<file path="src/rtl/pad_feedback_tx.sv">
// Serial status-frame transmitter to the two controller pads (shared SCLK/LATCH, per-pad DATA).
// Defining PAD_TX_PARITY_EN appends an odd-parity bit to each frame (17 bits instead of 16).
module pad_feedback_tx #(
  parameter int unsigned CLK_DIV = 4
) (
  input  logic       clk,
  input  logic       rst_n,
  input  logic       i_send,
  input  logic [1:0] i_state,
  input  logic [1:0] i_who_wins,
  input  logic [4:0] i_p1_shell,
  input  logic [4:0] i_p2_shell,
  input  logic [4:0] i_p1_led,
  input  logic [4:0] i_p2_led,
  output logic       o_sclk,
  output logic       o_sdata_1,
  output logic       o_sdata_2,
  output logic       o_latch,
  output logic       o_busy,
  output logic [2:0] o_seq
);

`ifdef PAD_TX_PARITY_EN
  localparam int unsigned NBITS = 17;
`else
  localparam int unsigned NBITS = 16;
`endif

  localparam logic [7:0] DIV_LAST = 8'(CLK_DIV - 1);
  localparam logic [4:0] BIT_LAST = 5'(NBITS - 1);

  typedef enum logic [2:0] {StIdle, StLoad, StShiftLo, StShiftHi, StLatch} state_e;

  state_e             state_q;
  logic [7:0]         div_q;
  logic [4:0]         bit_cnt_q;
  logic [2:0]         seq_q;
  logic               pending_q;
  logic [NBITS-1:0]   sr1_q, sr2_q;
  logic [15:0]        base1, base2;
  logic [NBITS-1:0]   frame1, frame2;
  logic               div_done;

  always_comb begin
    base1 = {i_state, i_who_wins[0], i_p1_shell, seq_q, i_p1_led};
    base2 = {i_state, i_who_wins[1], i_p2_shell, seq_q, i_p2_led};
`ifdef PAD_TX_PARITY_EN
    frame1 = {base1, ~^base1};
    frame2 = {base2, ~^base2};
`else
    frame1 = base1;
    frame2 = base2;
`endif
  end

  assign div_done = (div_q == DIV_LAST);

  // Outputs are registered alongside the state so they change on the same edge as the state.
  always_ff @(posedge clk or negedge rst_n) begin
    if (!rst_n) begin
      state_q   <= StIdle;
      div_q     <= '0;
      bit_cnt_q <= '0;
      seq_q     <= '0;
      pending_q <= 1'b0;
      sr1_q     <= '0;
      sr2_q     <= '0;
      o_sclk    <= 1'b0;
      o_sdata_1 <= 1'b0;
      o_sdata_2 <= 1'b0;
      o_latch   <= 1'b0;
      o_busy    <= 1'b0;
      o_seq     <= '0;
    end else begin
      // One-deep request capture while a frame is in flight, including the final LATCH cycle.
      if (state_q != StIdle && i_send) pending_q <= 1'b1;

      unique case (state_q)
        StIdle: begin
          if (i_send || pending_q) begin
            state_q   <= StLoad;
            pending_q <= 1'b0;
            o_busy    <= 1'b1;
          end
        end
        StLoad: begin
          sr1_q     <= frame1;
          sr2_q     <= frame2;
          bit_cnt_q <= '0;
          div_q     <= '0;
          o_sdata_1 <= frame1[NBITS-1];
          o_sdata_2 <= frame2[NBITS-1];
          state_q   <= StShiftLo;
        end
        StShiftLo: begin
          if (div_done) begin
            div_q   <= '0;
            o_sclk  <= 1'b1;
            state_q <= StShiftHi;
          end else begin
            div_q <= div_q + 8'd1;
          end
        end
        StShiftHi: begin
          if (div_done) begin
            div_q     <= '0;
            o_sclk    <= 1'b0;
            sr1_q     <= sr1_q << 1;
            sr2_q     <= sr2_q << 1;
            bit_cnt_q <= bit_cnt_q + 5'd1;
            if (bit_cnt_q == BIT_LAST) begin
              o_sdata_1 <= 1'b0;
              o_sdata_2 <= 1'b0;
              o_latch   <= 1'b1;
              state_q   <= StLatch;
            end else begin
              o_sdata_1 <= sr1_q[NBITS-2];
              o_sdata_2 <= sr2_q[NBITS-2];
              state_q   <= StShiftLo;
            end
          end else begin
            div_q <= div_q + 8'd1;
          end
        end
        StLatch: begin
          if (div_done) begin
            div_q   <= '0;
            o_latch <= 1'b0;
            o_busy  <= 1'b0;
            o_seq   <= seq_q;
            seq_q   <= seq_q + 3'd1;
            state_q <= StIdle;
          end else begin
            div_q <= div_q + 8'd1;
          end
        end
        default: state_q <= StIdle;
      endcase
    end
  end

endmodule

</file>
<file path="config.mk">
export PLATFORM = ihp-sg13g2
export DESIGN_NAME = pad_feedback_tx
export DESIGN_NICKNAME = d
export VERILOG_FILES = /design/src/rtl/pad_feedback_tx.sv
export SDC_FILE = /design/constraint.sdc
export NUM_CORES = 1
export LEC_CHECK = 0
export BUFFER_PORTS_ARGS = -buffer_cell sg13g2_buf_2
export CORE_MARGIN = 20
export CORE_UTILIZATION = 53
export DETAILED_ROUTE_END_ITERATION = 16
export PLACE_DENSITY = 0.83
export SLEW_MARGIN = 20
export SYNTH_ARGS = -nofsm -noshare
export SYNTH_HDL_FRONTEND = slang
export SYNTH_SLANG_ARGS = --single-unit
export TNS_END_PERCENT = 50
</file>
<file path="constraint.sdc">
create_clock -name clk -period 1.3 [get_ports clk]
set_clock_uncertainty 0.1 [all_clocks]
set_input_delay 0.13 -clock clk [delete_from_list [all_inputs] [get_ports clk]]
set_output_delay 0.13 -clock clk [all_outputs]
set_load 0.005 [all_outputs]
</file>
==> results.toml, run 1 <==
[die]
die_y_um = 144
start_util_pct = 56.3
nWellTaps = 0
core-area_um2 = 10200
die_w_um = 144
core.rowCount = 26
pin_count = 35
dieArea_um2 = 20700

[synth]
yosysUniqueCellTypes = 32
syn_avg_cell_area_um2 = 18.1
ys_seq_elements = 58
synth_flop_cell = "dfrbpq_1"
synth_top_area_share_pct = 49.6
syn_inst = 316
ys_seq_area_share_pct = 49.6
yosysTopAreaCell = "dfrbpq_1"
syn_area_um2 = 5730
syn_nets = 343
yosys_warnings = 1
synth_area_leaders = "dfrbpq_1 50%, mux2_1 14%, nand3_1 5.4%, o21ai_1 3.2%, nand2_1 2.3%"
synth_commonest_cells = "58 x dfrbpq_1, 45 x mux2_1, 34 x nand3_1, 20 x o21ai_1, 18 x nand2_1"
yosysMostFrequentCell = "dfrbpq_1"

[sta]
fin_crit_ns = 1.28
setup_slack_ns = 0.0216
fin_crit_sh_pct = 98.3
setup-violations-final = 0
hold_viol = 0
drv_fanout = 1
slew_violations = 0
rsz0062_at_grt = "yes"
tightest_slew_ns = 0.274
slew_headroom_pct = 89.1
fmax_ghz = 0.782
fin_tns_setup_ns = 0

[route]
avgRoutedWirePerCell_um = 28.2
wl_metal4_um = 1030
num_vias = 3032
drt_iter0_drc = 307
drc = 0
dr_wl_metal3_um = 4580
ant_nets = 0
drt-total-wl_um = 12700
wl_metal2_um = 6970
viasPerCell = 6.75
first_pass_iters = 4

[clock_network]
cts_max_path_buffers = 2
ctsRootBufferMaster = "buf_4"
clk_pin_slew_ns = 0.03
cts_sinks = 58
tritoncts = "built"
clk_latency_ns = 0.33
htree_num_levels = 4
cts_buffers = 17

[setup_path]
cp_common_cell = "nand3_1"
critical_path_class = "register to register"
arrival_ns = 1.38
required_ns = 1.40
startpoint_type = "register"
critPathCaptureType = "register"
crit_slowest_cell = "or4_1"
cp_max_fo = 8
crit_buf_inv = 2
path_delay_family = "simple AND/OR/NAND/NOR gates"
crit_chain = "or4_1, buf_2, nor4_2, buf_8, nand3_1, nand3_1"
max_stage_delay_ns = 0.20

[finish]
area_growth_pct = 26.6
drive_above_1_share_pct = 18.3
diodes = 0
final_util_pct = 71.3
nets = 463

[power]
p_leak_nw = 244
power_density_nw_per_um2 = 561
ir_drop_uv = 7570

[global_routing]
grt_pass1_vias = 2985
track_usage_pct = 8.35
grt_max_degree = 17
grt_pass1_wl_um = 19500
grt_overflow = 0
antenna_found_initial = 0

[placed_design]
place_ws_ns = -0.0232
port_buffers = 34
hpwl_um = 8240
gp_congestion = 0.481

[status]
status = "finished, violations left"
violations = "fanout limit"

[job]
maxCapViolations = 0

[worst_hold_path]
hp-class = "input pin to register"
## area by class of cell
type | instances | area, um2
Fill cell | 430 | 2930
Sequential cell | 58 | 2850
Multi-Input combinational cell | 224 | 2590
Timing Repair Buffer | 123 | 1260
Clock buffer | 26 | 457
Inverter | 12 | 67.1
Clock inverter | 6 | 32.7
## flip-flops by register name (all words and copies together) (netlist names)
name,cells
bit_cnt_q,5
div_q,8
o_busy,1
o_latch,1
o_sclk,1
o_sdata_1,1
o_sdata_2,1
o_seq,3
pending_q,1
seq_q,3
sr1_q,15
sr2_q,15
state_q,3
## metal layers
metal	part of all wire, %	up-vias	GRT usage, %
Metal1	-	1451	-
Metal2	55	1410	23.5
Metal3	36	162	11.0
Metal4	8.1	9	0.594
Metal5	0.63	-	0
## what timing repair did
item                                   4_1_cts  5_1_grt
resized for setup                            0       14
setup buffers                                4        3
setup endpoints to repair                    3       21
hold buffers                                24        0
endpoints found under the hold margin       26        0
pin swaps                                    1        7
## worst reg2reg max path, stage delays in order, from the launching register on
cell and delay, ns:
dfrbpq_2 0.18, or4_1 0.20, buf_2 0.09, nor4_2 0.19
buf_8 0.15, nand3_1 0.13, nand3_1 0.11
## report_power, final
part | internal, mW | switching, mW
registers | 2.34 | 0.00346
logic | 0.0807 | 0.0513
clock network | 1.02 | 0.579
## kinds of logic (layout without fill, tap and decap cells)
| group | after synthesis | after routing | share of synthesized area (%) |
|---|---|---|---|
| AOI/OAI and AO/OA | 61 | 61 | 11.3 |
| and+or+nand+nor | 114 | 114 | 18.3 |
| xor gates and xnor gates | 4 | 4 | 1.01 |
| muxes | 45 | 45 | 14.2 |
| buffers and inverters | 34 | 167 | 5.54 |
| DFF | 58 | 58 | 49.6 |
## through the flow
step	total power, mW	std cells	hold slack, ns	cell area (um2)
floorplan	2.39	316	0.126	5740
global placement	2.45	386	0.188	6280
detailed placement	2.45	386	0.193	6280
CTS	4.08	446	0.00786	7190
global route	4.18	449	0.0354	7260
finish	4.08	449	0.0417	7260
## worst paths after layout
path	slack, ns	endpoint	startpoint	cells after the start
setup reg to reg	0.02	sr1_q[14]	div_q[2]	6
min in group asynchronous	0.29	sr1_q[3]	rst_n	2
hold reg to reg	0.21	state_q[1]	state_q[2]	1
setup / recovery	0.02	sr1_q[14]	div_q[2]	6
hold / removal	0.04	sr2_q[2]	i_p2_led[2]	3
max in group asynchronous	0.39	sr2_q[12]	rst_n	4
## cell usage in the layout (no fill, tap or decap)
cell type and instances:
nand2_1 18, buf_2 50, mux2_1 45, a21oi_1 13
nand2b_1 5, a22oi_1 11, o21ai_1 20, and2_1 5
or2_1 4, nand3_1 34, nand3b_1 2, a221oi_1 7
nor4_2 2, nor3_1 7, dfrbpq_2 3, buf_4 3
xor2_1 1, a21oi_2 1, nor2_1 15, or3_1 1
and3_1 1, inv_1 17, or4_1 2, nor2_2 1
xnor2_1 3, buf_1 53, a21o_1 9, buf_8 19
or2_2 1, nand2b_2 1, dlygate4sd3_1 24, nor2b_1 2
nand4_1 7, nor4_1 3, dfrbpq_1 55, inv_2 1
and4_1 3
No activity file was read; power rests on OpenSTA's default activity.
==> run 2: changes to the inputs <==
RECOVER_POWER = 25   (was not set)
SKIP_CTS_REPAIR_TIMING = 1   (was not set)
==> run 2 against run 1 <==
  * Non-clock buffer count down 3
  * Largest power group unchanged
  * The run ends with fanout limit, setup timing unresolved
  * Maximum frequency decreased by 2.8%
  * Worst setup slack got worse by 0.037 ns
  * Core utilization down 0.20 points
  * Sequential power hardly changed
  * Die area is the same
  * Critical path type unchanged
  * Count of clock-buffer cells in the layout is the same
  * Cell area down 0.27%
  * Highest routed layer is now Metal4
==> results.toml, run 2 (synthesis results as in run 1) <==
[status]
violations = "fanout limit, setup timing"
status = "finished, violations left"

[route]
ant_nets = 0
first_pass_iters = 4
viasPerCell = 6.60
num_vias = 2945
drt_iter0_drc = 253
drt-total-wl_um = 12000
drc = 0
avgRoutedWirePerCell_um = 26.9

[global_routing]
grt_max_degree = 17
antenna_found_initial = 0
grt_pass1_vias = 2777
grt_pass1_wl_um = 17500
track_usage_pct = 7.38
grt_overflow = 0

[setup_path]
r2r_setup_slack_ns = -0.02
path_delay_family = "simple AND/OR/NAND/NOR gates"
arrival_ns = 1.43
max_stage_delay_ns = 0.21
critical_path_class = "register to register"
r2r_end = "o_sdata_2"
reg2reg_from = "div_q[2]"
r2r_cells = 5
crit_chain = "or4_1, or3_1, a21oi_2, buf_1, mux2_1"
critPathCaptureType = "register"
cp_max_fo = 7
crit_buf_inv = 1
cp.depth = 5
required_ns = 1.41
crit_slowest_cell = "a21oi_2"
startpoint_type = "register"

[clock_network]
tritoncts = "built"
cts_buffers = 17
cts_sinks = 58
ctsRootBufferMaster = "buf_4"
cts_max_path_buffers = 2
htree_num_levels = 4
clk_pin_slew_ns = 0.04
clk_latency_ns = 0.33

[finish]
reg.largest.list = "sr1_q (15), sr2_q (15), div_q (8)"
multi_input_area_um2 = 2600
final_common_cell = "buf_1"
area_growth_pct = 26.3
diodes = 0
final_cell_mix = "59 x buf_1, 56 x dfrbpq_1, 45 x mux2_1, 41 x buf_2, 34 x nand3_1"
regArea_um2 = 2840
fillers = 423
final_area_um2 = 7240
nets = 460
drive_above_1_share_pct = 16.4

[sta]
setup-violations-final = 1
slew_violations = 0
setup_slack_ns = -0.0154
hold_viol = 0
slew_headroom_pct = 90.4
fin_crit_ns = 1.32
fin_tns_setup_ns = -0.0154
fin_crit_sh_pct = 101
drv_fanout = 1
rsz0062_at_grt = "yes"
tightest_slew_ns = 0.241
fmax_ghz = 0.760

[worst_hold_path]
hp-class = "input pin to register"
min_path_cells = 3
hold_start = "i_p2_led[2]"
hold_end = "sr2_q[2]"

[placed_design]
hpwl_um = 8240
placed_cell_area_um2 = 6280
gp_congestion = 0.481
port_buffers = 34

[power]
p_leak_nw = 247
p_comb_share_pct = 3.1
switching_share_pct = 15.4
clkPwrFrac_pct = 39.2
ir_drop_uv = 5060
power_density_nw_per_um2 = 562
pwr-share-seq_pct = 57.7
intPower_mw = 3.44
p_switching_mw = 0.627

[die]
core-area_um2 = 10200
die_w_um = 144
start_util_pct = 56.3
nWellTaps = 0
dieArea_um2 = 20700
die_y_um = 144
core.rowCount = 26
pin_count = 35

[job]
maxCapViolations = 0
## run 2: per-layer routing
metal,global-route usage [%],vias to the layer above,part of all wire (%),routed length [um]
Metal1,-,1445,-,-
Metal3,10.2,131,38,4600
Metal4,0.132,0,6.3,759
Metal5,0,-,0,0
Metal2,20.5,1369,55,6650
## run 2: worst max path at each step
| stage | from | to | slack [ns] |
|---|---|---|---|
| 2_1_floorplan | div_q[2] | sr2_q[1] | -0.03 |
| 3_3_place_gp | div_q[2] | sr2_q[2] | 0.05 |
| 3_5_place_dp | div_q[2] | sr2_q[2] | -0.02 |
| 4_1_cts | div_q[2] | sr2_q[2] | -0.02 |
| 5_1_grt | div_q[2] | o_sdata_2 | -0.04 |
| 6_report | div_q[2] | o_sdata_2 | -0.02 |
## run 2: layout make-up
type	instances	area share, %
clock buffer	26	6.31
clock inverter	6	0.451
inverter	12	0.927
multi-input combinational	224	36.0
sequential	58	39.3
timing repair buffer	120	17.1
## run 2: per-stage QoR
| step | total power, mW | util (%) | hold WS, ns | std cells | worst slack [ns] |
|---|---|---|---|---|---|
| 3_3_place_gp | 2.45 | 61.6 | 0.188 | 386 | 0.0458 |
| 2_1_floorplan | 2.39 | - | 0.126 | 316 | -0.0277 |
| 6_report | 4.07 | 71.1 | 0.0160 | 446 | -0.0154 |
| 3_5_place_dp | 2.45 | 61.6 | 0.193 | 386 | -0.0232 |
| 4_1_cts | 4.03 | 66.4 | -0.130 | 418 | -0.0219 |
| 5_1_grt | 4.17 | 71.1 | 0.000141 | 446 | -0.0371 |
## run 2: worst min-delay path, stage by stage
cell and delay [ns]:
buf_2 0.05, mux2_1 0.10, mux2_1 0.10
## run 2: power by group through the flow
stage	combinational, mW	sequential [mW]	clock [mW]
after global placement	0.0792	2.37	0
after global routing	0.138	2.34	1.68
after detailed placement	0.0820	2.37	0
final	0.127	2.35	1.59
after CTS	0.0828	2.34	1.61
after floorplan	0.0208	2.37	0
==> run 3: changes to the inputs <==
BUFFER_PORTS_ARGS = -buffer_cell sg13g2_buf_4   (was -buffer_cell sg13g2_buf_2)
TNS_END_PERCENT = not set   (was 50)
==> run 3 against run 2 <==
  * The flow finishes with violations (hold timing, fanout limit, setup timing)
  * Register-to-register slack worse by 0.02 ns
  * Combinational power hardly changed
  * Wire length is 1.8% lower
  * Final cell count down 2.5%
  * Global-route usage decreased by 0.10 points
  * Critical endpoint is now bit_cnt_q[0]
  * Largest power group unchanged
==> results.toml, run 3 (synthesis results as in run 1) <==
[clock_network]
cts_buffers = 17
ctsRootBufferMaster = "buf_4"
cts_max_path_buffers = 2
htree_num_levels = 4
clk_pin_slew_ns = 0.04
cts_sinks = 58
tritoncts = "built"
clk_latency_ns = 0.33

[die]
core-area_um2 = 10200
core.rowCount = 26
start_util_pct = 56.3
pin_count = 35
nWellTaps = 0
die_w_um = 144
dieArea_um2 = 20700
die_y_um = 144

[sta]
setup-violations-final = 1
drv_fanout = 1
fin_crit_sh_pct = 103
rsz0062_at_grt = "yes"
fmax_ghz = 0.747
hold_viol = 1
slew_headroom_pct = 90.0
holdWs_ns = -0.00779
slew_violations = 0
tightest_slew_ns = 0.250
setup_slack_ns = -0.0390
fin_crit_ns = 1.34

[finish]
reg.largest.list = "sr1_q (15), sr2_q (15), div_q (8)"
final_util_pct = 70.4
final_common_cell = "buf_1"
final_area_um2 = 7170
diodes = 0
drive_above_1_share_pct = 15.2
final_cell_mix = "59 x buf_1, 57 x dfrbpq_1, 45 x mux2_1, 36 x buf_4, 34 x nand3_1"
nets = 449
fillers = 422
area_growth_pct = 25.1

[setup_path]
critical_path_class = "register to register"
max_stage_delay_ns = 0.27
crit_slowest_cell = "nor4_1"
critPathCaptureType = "register"
cp_common_cell = "buf_1"
crit_chain = "buf_1, nand3b_1, nor4_1, buf_1, nand2_1, o21ai_1"
required_ns = 1.38
startpoint_type = "register"
arrival_ns = 1.42
cp_max_fo = 7

[power]
ir_drop_uv = 9550
power_density_nw_per_um2 = 564
p_leak_nw = 249
total_power_mw = 4.05

[global_routing]
grt_max_degree = 17
grt_overflow = 0
grt_pass1_vias = 2725
track_usage_pct = 7.28
antenna_found_initial = 0
grt_pass1_wl_um = 17300

[route]
drt-total-wl_um = 11800
viasPerCell = 6.46
drc = 0
num_vias = 2810
first_pass_iters = 4
avgRoutedWirePerCell_um = 27.1
ant_nets = 0
drt_iter0_drc = 243

[placed_design]
hpwl_um = 8120
placed_cell_area_um2 = 6430
place_ws_ns = 0.0311
port_buffers = 34
gp_congestion = 0.479

[status]
status = "finished, violations left"
violations = "hold timing, fanout limit, setup timing"

[worst_hold_path]
hp-class = "input pin to register"

[job]
maxCapViolations = 0
## run 3: path summary, 6_finish.rpt
check,from,end,slack (ns),cells past startpoint
max,div_q[1],bit_cnt_q[0],-0.04,6
min,i_p2_led[4],sr2_q[4],-0.008,3
max reg2reg,div_q[1],bit_cnt_q[0],-0.04,6
min reg2reg,sr1_q[0],sr1_q[0],0.21,2
max in group asynchronous,rst_n,o_seq[2],0.16,4
min in group asynchronous,rst_n,sr1_q[11],0.39,2
## run 3: worst max-delay path: cells and delay by family, from the launching register on
kind,cells,cell delay [ns]
flops,1,0.24
buf+inv,2,0.27
compound gates,1,0.07
simple gates,3,0.51
## run 3: layout make-up
type / instances / area [um2] / area share (%)
clock buffers: 26 / 457 / 6.37
clock inverters: 6 / 32.7 / 0.455
inverters: 12 / 65.3 / 0.910
multi-input cells: 224 / 2580 / 35.9
flip-flops and latches: 58 / 2840 / 39.6
repair buffers: 109 / 1200 / 16.7
## run 3: power breakdown
group | total (mW) | internal [mW] | switching [mW]
logic | 0.129 | 0.0822 | 0.0466
clock network | 1.57 | 1.02 | 0.555
registers | 2.35 | 2.34 | 0.00289
total | 4.05 | 3.44 | 0.605
## run 3: per-layer routing
layer	global-route usage, %	vias to the layer above	routed length (um)
Metal1	-	1415	-
Metal2	20.3	1281	6650
Metal3	9.96	114	4470
Metal4	0.220	0	668
Metal5	0	-	0
## run 3: through the flow
step	hold WS, ns	setup TNS, ns	std cells
CTS	-0.139	0	419
finish	-0.00779	-0.0390	435
global placement	0.188	0	387
global route	-0.0111	-1.13	435
floorplan	0.126	-0.449	316
detailed placement	0.192	0	387
